File: src/rtl/q_update_scheduler_pkg.sv
// rtl/q_update_scheduler_pkg.sv - shared widths, tag record and helpers for the Q-update scheduler
package q_sched_pkg;

    localparam int FP_W = 32;

    function automatic int clog2(input int n);
        int r;
        r = 0;
        while ((1 << r) < n) r = r + 1;
        return r;
    endfunction

    // Requester ids are sized for the largest supported requester count (8).
    localparam int NREQ_MAX = 8;
    localparam int ID_W     = clog2(NREQ_MAX);

    typedef struct packed {
        logic            vld;
        logic [ID_W-1:0] id;
    } tag_t;

endpackage

File: src/rtl/q_update_scheduler_rr_arbiter.sv
// rtl/q_update_scheduler_rr_arbiter.sv - combinational round-robin arbiter starting at ptr_i
module rr_arbiter
    import q_sched_pkg::*;
#(
    parameter int NREQ = 4
) (
    input  logic [NREQ-1:0] req_i,
    input  logic [ID_W-1:0] ptr_i,
    input  logic            en_i,
    output logic [NREQ-1:0] grant_o,
    output logic [ID_W-1:0] id_o
);

    logic any;

    // Scan from farthest to nearest so the requester closest to ptr_i wins.
    always_comb begin
        any  = 1'b0;
        id_o = '0;
        for (int k = NREQ - 1; k >= 0; k--) begin
            for (int i = 0; i < NREQ; i++) begin
                if (req_i[i] && (((int'(ptr_i) + k) % NREQ) == i)) begin
                    any  = 1'b1;
                    id_o = ID_W'(i);
                end
            end
        end
        grant_o = '0;
        for (int i = 0; i < NREQ; i++) begin
            grant_o[i] = en_i && any && (id_o == ID_W'(i));
        end
    end

endmodule

File: src/rtl/q_update_scheduler.sv
// rtl/q_update_scheduler.sv - shares one Q-function datapath among NREQ requesters
module q_update_scheduler
    import q_sched_pkg::*;
#(
    parameter int NREQ           = 4,
    parameter int DP_LATENCY     = 12,
    parameter int ISSUE_INTERVAL = 4
) (
    input  logic                 aclk,
    input  logic                 aresetn,
    input  logic [NREQ-1:0]      req_valid,
    output logic [NREQ-1:0]      req_ready,
    input  logic [NREQ*FP_W-1:0] req_x,
    input  logic [NREQ*FP_W-1:0] req_t,
    input  logic [NREQ*FP_W-1:0] req_n,
    input  logic [NREQ*FP_W-1:0] req_alpha,
    output logic [NREQ-1:0]      rsp_valid,
    output logic [FP_W-1:0]      rsp_q,
    output logic [FP_W-1:0]      dp_x,
    output logic [FP_W-1:0]      dp_t,
    output logic [FP_W-1:0]      dp_n,
    output logic [FP_W-1:0]      dp_alpha,
    output logic                 dp_valid,
    input  logic [FP_W-1:0]      dp_q,
    output logic                 busy
);

    localparam int CD_W = (ISSUE_INTERVAL > 1) ? clog2(ISSUE_INTERVAL) : 1;

    logic [ID_W-1:0]  ptr_q, ptr_d;
    logic [CD_W-1:0]  cool_q, cool_d;
    logic             dpv_q;
    logic [ID_W-1:0]  dp_id_q;
    logic [FP_W-1:0]  x_q, t_q, n_q, a_q, res_q;
    logic [NREQ-1:0]  rsp_valid_q, rsp_valid_d;
    tag_t             tag_q [DP_LATENCY];

    logic             issue_en, xfer;
    logic [NREQ-1:0]  grant;
    logic [ID_W-1:0]  gnt_id;
    logic [FP_W-1:0]  sel_x, sel_t, sel_n, sel_a;

    assign issue_en = (cool_q == '0);

    rr_arbiter #(.NREQ(NREQ)) u_arb (
        .req_i   (req_valid),
        .ptr_i   (ptr_q),
        .en_i    (issue_en),
        .grant_o (grant),
        .id_o    (gnt_id)
    );

    // Gated by reset so ready reads 0 while the block is held in reset.
    assign req_ready = grant & {NREQ{aresetn}};
    assign xfer      = |(req_valid & req_ready);

    always_comb begin
        sel_x = '0;
        sel_t = '0;
        sel_n = '0;
        sel_a = '0;
        for (int i = 0; i < NREQ; i++) begin
            if (grant[i]) begin
                sel_x = req_x[i*FP_W +: FP_W];
                sel_t = req_t[i*FP_W +: FP_W];
                sel_n = req_n[i*FP_W +: FP_W];
                sel_a = req_alpha[i*FP_W +: FP_W];
            end
        end
    end

    always_comb begin
        ptr_d  = ptr_q;
        cool_d = cool_q;
        if (xfer) begin
            ptr_d  = (int'(gnt_id) == NREQ - 1) ? '0 : gnt_id + ID_W'(1);
            cool_d = CD_W'(ISSUE_INTERVAL - 1);
        end else if (cool_q != '0) begin
            cool_d = cool_q - CD_W'(1);
        end
    end

    always_comb begin
        rsp_valid_d = '0;
        for (int i = 0; i < NREQ; i++) begin
            rsp_valid_d[i] = tag_q[DP_LATENCY-1].vld && (tag_q[DP_LATENCY-1].id == ID_W'(i));
        end
    end

    always_ff @(posedge aclk or negedge aresetn) begin
        if (!aresetn) begin
            ptr_q       <= '0;
            cool_q      <= '0;
            dpv_q       <= 1'b0;
            dp_id_q     <= '0;
            x_q         <= '0;
            t_q         <= '0;
            n_q         <= '0;
            a_q         <= '0;
            res_q       <= '0;
            rsp_valid_q <= '0;
            for (int k = 0; k < DP_LATENCY; k++) tag_q[k] <= '0;
        end else begin
            ptr_q       <= ptr_d;
            cool_q      <= cool_d;
            dpv_q       <= xfer;
            rsp_valid_q <= rsp_valid_d;
            if (xfer) begin
                dp_id_q <= gnt_id;
                x_q     <= sel_x;
                t_q     <= sel_t;
                n_q     <= sel_n;
                a_q     <= sel_a;
            end
            // Slot DP_LATENCY-1 lines up with the cycle dp_q holds that issue's result.
            tag_q[0] <= '{vld: dpv_q, id: dp_id_q};
            for (int k = 1; k < DP_LATENCY; k++) tag_q[k] <= tag_q[k-1];
            if (tag_q[DP_LATENCY-1].vld) res_q <= dp_q;
        end
    end

    always_comb begin
        busy = dpv_q;
        for (int k = 0; k < DP_LATENCY; k++) busy = busy | tag_q[k].vld;
    end

    assign dp_x      = x_q;
    assign dp_t      = t_q;
    assign dp_n      = n_q;
    assign dp_alpha  = a_q;
    assign dp_valid  = dpv_q;
    assign rsp_valid = rsp_valid_q;
    assign rsp_q     = res_q;

endmodule

File: config.mk
export PLATFORM = asap7
export DESIGN_NAME = q_update_scheduler
export DESIGN_NICKNAME = d
export VERILOG_FILES = /design/src/rtl/q_update_scheduler_pkg.sv /design/src/rtl/q_update_scheduler_rr_arbiter.sv /design/src/rtl/q_update_scheduler.sv
export SDC_FILE = /design/constraint.sdc
export NUM_CORES = 1
export LEC_CHECK = 0
export ABC_AREA = 1
export BUFFER_PORTS_ARGS = -buffer_cell BUFx2_ASAP7_75t_R
export CORE_AREA = 1.2 1.2 23.5 23.7
export CORNER = BC
export DETAILED_ROUTE_END_ITERATION = 8
export DIE_AREA = 0 0 24.7 24.9
export PLACE_DENSITY = 0.79
export SLEW_MARGIN = 20
export SYNTH_ARGS = -nofsm -noshare
export SYNTH_HDL_FRONTEND = slang
export SYNTH_SLANG_ARGS = --single-unit
File: constraint.sdc
# times in ps, capacitances in fF
create_clock -name aclk -period 857 [get_ports aclk]
set_input_delay 171.4 -clock aclk [delete_from_list [all_inputs] [get_ports aclk]]
set_output_delay 171.4 -clock aclk [all_outputs]
set_load 2 [all_outputs]
==> results of run 1 <==
==> final cells by class <==
type	count	share of cell area
Multi-Input combinational cell	1016	0.404
Sequential cell	207	0.256
Timing Repair Buffer	743	0.181
Inverter	676	0.0971
Tie cell	207	0.0296
Tap cell	164	0.0156
Clock buffer	13	0.0122
Clock inverter	9	0.00424
==> layer usage <==
| layer | GRT usage | up-vias |
|---|---|---|
| M5 | 0.0678 | 4 |
| M3 | 0.264 | 1898 |
| M6 | 0 | 2 |
| M1 | - | 7458 |
| M4 | 0.0790 | 493 |
| M7 | 0 | - |
| M2 | 0.293 | 10200 |
==> logic make-up (layout without fill, tap and decap cells) <==
logic type	after synthesis	after routing	share of synthesized area
AO/OA/AOI/OAI	316	316	0.143
other	1	207	0.000182
XOR/XNOR	2	2	0.00133
flip-flops	207	207	0.326
buffers and inverters	796	1441	0.162
AND/OR/NAND/NOR	698	698	0.368
==> layout by cell type, fill, tap and decap left out, types with 2 or more instances in the layout <==
cell type    netlist  routed
AND2x2           144     144
AND3x1             5       5
AO21x1            35      35
AOI21x1          159     159
BUFx16f            0      12
BUFx2             90     718
BUFx3             27      16
BUFx6f             0       6
BUFx8              0       3
DFFASRHQNx1      207     207
INVx1            672     671
INVx2              3       4
INVx3              1       4
INVx8              0       2
NAND2x1           10       6
NAND2x2            0       4
NAND3x1           16      15
NOR2x1           156     155
NOR3x1           362     362
OA21x2           104     104
OAI21x1           17      17
OR5x1              2       2
TIEHIx1            1     207
==> how the worst max path moves through the flow <==
stage	start	endpoint	slack, ps	cells past startpoint
after floorplan	req_valid[0]	req_ready[3]	336	12
after CTS	req_valid[0]	req_ready[1]	281	11
after global placement	req_valid[2]	dp_t[16]$_DFFE_PN0P_	284	11
after global routing	req_valid[0]	req_ready[1]	269	11
after detailed placement	req_valid[2]	dp_t[25]$_DFFE_PN0P_	278	11
final	req_valid[0]	req_ready[1]	279	11
==> through the flow <==
stage	worst slack [ps]	instances	area, um^2
6_report	279	3035	306
5_1_grt	269	3035	306
4_1_cts	281	3033	306
3_5_place_dp	278	3011	301
3_3_place_gp	284	3011	301
2_1_floorplan	336	2226	250
==> flip-flops by register name (all words and copies together), names as in the netlist <==
register,flops
tag_q,36
dp_alpha,32
dp_n,32
dp_t,32
dp_x,32
rsp_q,32
rsp_valid,4
cool_q,2
dp_id_q,2
ptr_q,2
dp_valid,1
==> where the power goes <==
part / internal (mW) / switching [mW] / total (mW) / leakage (nW)
registers: 0.636 / 0.111 / 0.747 / 24.3
logic: 0.792 / 1.24 / 2.03 / 113
clock network: 0.130 / 0.145 / 0.275 / 4.40
total: 1.56 / 1.49 / 3.05 / 141
==> run metrics, run 1 <==
first-pass GRT wire length=10900 um; Rows=82; CTS Hold Buffers Added=0; Top Metal Used=M7; CTS tree=built; WHS Endpoint=tag_q[40]$_DFF_PN0_; post-cts resize count=0; pwr dens=9960 nW/um^2; CP max-delay cell=NAND2x2; WL M4=1390 um; CTS H-tree lvls=1; GRT Util Overall=0.142; status=finished clean; grt ovf=0; post-layout min period=578 ps; via total after detailed routing=20000; Fmax=1730 MHz; hold wc startpoint=tag_q[44]$_DFF_PN0_; DRT Pass-1 Iters=4; global placement routability congestion=0.666; clock buffer count from CTS=13; Final Max Tran Viols=0; Crit Path Class=in -> out; post-route ant nets=0; Post-synth ARST share=1.00; Finished Core Util=0.622; synthesized flop and latch total=207; Routed WL per cell=2.46 um; Final period util=0.674; final hold slack=26.0 ps; Slowest Stage Delay on Critical Path=56 ps; Synth Area per Inst=0.119 um^2; most area-consuming cells after synthesis=DFFASRHQNx1, NOR3x1, INVx1; Core ar.=493 um^2; CP cell instances=BUFx2 -> INVx1 -> NOR2x1 -> NOR2x1 -> OAI21x1 -> INVx1 -> AOI21x1 -> INVx2 -> NAND2x2 -> NOR2x1 -> BUFx2; vias per cell=6.59; Yosys top cell by area=DFFASRHQNx1; clock latency on the worst-skew pair=65 ps; # clock sinks=207; Post-Route WL=7480 um; area of the multi-input gates=124 um^2; vias in the first global route=19200; Synth Flop Type=DFFASRHQNx1; final setup violation count=0; layout cell share with drive strength beyond 1=0.358; Synth top area share=0.326; root buf cell=BUFx8; r2r setup slk=353 ps; worst r2r path cells=10; RSZ-0062 raised after global routing=false; sequential area share after synthesis=0.326; CP top delay family=simple AND/OR/NAND/NOR gates; maximum buffer depth of the clock tree=3; crit start category=input pin; most common library cells after synthesis=INVx1, NOR3x1, DFFASRHQNx1; reg2reg start=ptr_q[0]$_DFFE_PN0P_; max_slew headroom=0.153; largest net degree at the start of global routing=103; Setup crit end kind=primary output; I/O Pins=720; Syn Std Cell Area=241 um^2; most used cell, CP=NOR2x1; Reg clk slew, reported paths=20 ps; Setup Fix Bufs, Post-CTS=0; # nets final=3414; crit path max fanout=19; WL M2=2220 um; post-synthesis cell type count=26; Buf/Inv on CP=5; Die W=24.7 um; Final Hold Viols=0; worst endpoint required time=686 ps; die area=615 um^2; Initial DRC Count=266; Worst EP arrival=406 ps; Ant. Diodes=0; DP Wirelength=6030 um; worst min path class=reg -> reg; Cells after Synth=2020; fillers=2443; DRC viols=0; Starting Density=0.489; quantity of I/O buffers inserted on ports=719; register area=78.5 um^2; endpoint of the worst register-to-register path=dp_t[22]$_DFFE_PN0P_; worst-margin pin slew=271 ps; Lkg Pwr=141 nW; setup_tns=0 ps; Area Growth Syn to Fin=27.2%; M3 WL=3190 um; Ys Warns=1; most frequent cell after synthesis=INVx1; Max VDD drop=0.00504 V; Clock Skew=6.99 ps; Hold Path Cell Cnt=1; power after layout=3.05 mW; Die H=24.9 um; MaxCap Viol Count=0
Power figures use the tool's default switching activity.
==> inputs of run 2 (changes only) <==
clock period = 567 ps   (was 857 ps; I/O delays follow)
==> run metrics, run 2 (synthesis results as in run 1) <==
Max VDD drop=0.00714 V; DRC viols=0; GRT Util Overall=0.144; worst min path class=reg -> reg; RSZ-0062 raised after global routing=false; largest net degree at the start of global routing=109; Setup Fix Bufs, Post-CTS=0; most common cell after layout, fill and taps aside=BUFx2; grt ovf=0; MaxCap Viol Count=0; Crit Path Class=reg -> out; Core ar.=493 um^2; vias per cell=6.68; Initial DRC Count=222; CTS tree=built; vias in the first global route=19300; CP cell instances=XOR2x2 -> OAI21x1 -> AOI21x1 -> OAI21x1 -> INVx8 -> NOR2x2 -> AND2x2 -> BUFx2; worst endpoint required time=454 ps; post-layout min period=460 ps; post-cts resize count=0; die area=615 um^2; Final Max Tran Viols=0; DP Wirelength=6130 um; first-pass GRT wire length=11100 um; Finished Core Util=0.622; CP top delay family=flip-flops; # clock sinks=207; final setup violation count=0; clock latency on the worst-skew pair=65 ps; Rows=82; Lkg Pwr=142 nW; crit start category=register; CP max-delay cell=DFFASRHQNx1; max reg flops=36; quantity of I/O buffers inserted on ports=719; global placement routability congestion=0.634; Slowest Stage Delay on Critical Path=67 ps; setup_tns=0 ps; Clock Skew=5.84 ps; pwr dens=15100 nW/um^2; status=finished clean; Buf/Inv on CP=2; Setup crit end kind=primary output; Post-Route WL=7630 um; Fmax=2170 MHz; Worst EP arrival=347 ps; crit path max fanout=55; most frequent cells in the layout=BUFx2, INVx1, NOR3x1, DFFASRHQNx1, TIEHIx1; Reg clk slew, reported paths=15 ps; Area Growth Syn to Fin=27.3%; Die H=24.9 um; worst-margin pin slew=261 ps; root buf cell=BUFx8; maximum buffer depth of the clock tree=3; I/O Pins=720; layout cell share with drive strength beyond 1=0.358; Final Hold Viols=0; Routed WL per cell=2.51 um; Final period util=0.811; post-route ant nets=0; Ant. Diodes=0; max_slew headroom=0.185; r2r setup slk=145 ps; CTS H-tree lvls=1; most used cell, CP=OAI21x1; Starting Density=0.489; fillers=2456; Largest Register=tag_q; via total after detailed routing=20300; CTS Hold Buffers Added=0; Die W=24.7 um; clock buffer count from CTS=13; # nets final=3416; DRT Pass-1 Iters=6
## run 2: stage by stage
stage	hold WS, ps	instance area [um^2]	setup slack (ps)	power [mW]	instances
5_1_grt	28.4	307	98.0	4.78	3036
3_3_place_gp	30.9	301	125	4.14	3012
2_1_floorplan	30.8	250	162	3.57	2226
3_5_place_dp	31.1	301	121	4.18	3012
4_1_cts	27.7	306	103	4.60	3033
6_report	26.8	307	107	4.64	3036
## run 2: routing by layer
| layer | vias to the layer above | wire (um) | global-route usage |
|---|---|---|---|
| M7 | - | 0 | 0 |
| M6 | 0 | 0 | 0 |
| M5 | 2 | 632 | 0.0633 |
| M4 | 465 | 1410 | 0.0784 |
| M3 | 1960 | 3340 | 0.274 |
| M2 | 10400 | 2240 | 0.301 |
| M1 | 7460 | - | - |
## run 2: worst reg2reg max path, stage by stage (launching register included)
cell         delay [ps]
DFFASRHQNx1          67
XOR2x2               36
OAI21x1              15
NOR2x1               13
AOI21x1              33
NAND2x2              11
BUFx3                34
BUFx6f               58
BUFx16f              42
NOR3x1               68
NOR3x1               17
AOI21x1              11
## run 2: final timing paths
kind | from | to | depth (start not counted)
worst min register to register | tag_q[4]$_DFF_PN0_ | tag_q[0]$_DFF_PN0_ | 1
min in group asynchronous | aresetn | dp_n[23]$_DFFE_PN0P_ | 1
worst max-delay path | ptr_q[0]$_DFFE_PN0P_ | req_ready[3] | 8
worst min-delay path | tag_q[4]$_DFF_PN0_ | tag_q[0]$_DFF_PN0_ | 1
max in group asynchronous | aresetn | tag_q[24]$_DFF_PN0_ | 3
worst max register to register | ptr_q[1]$_DFFE_PN0P_ | dp_n[4]$_DFFE_PN0P_ | 11
## run 2: where the power goes
group	switching (mW)	total, mW	internal, mW
clock	0.205	0.426	0.221
sequential	0.168	1.13	0.962
combinational	1.89	3.08	1.19
total	2.26	4.64	2.38
## run 2: final cells by class
cell class / count / area [um^2] / area share
Tie cell: 207 / 9.05 / 0.0295
Sequential cell: 207 / 78.5 / 0.256
Timing Repair Buffer: 745 / 56.0 / 0.183
Clock inverter: 3 / 0.321 / 0.00105
Multi-Input combinational cell: 1016 / 124 / 0.404
Clock buffer: 18 / 4.46 / 0.0146
Inverter: 676 / 29.7 / 0.0970
Tap cell: 164 / 4.78 / 0.0156
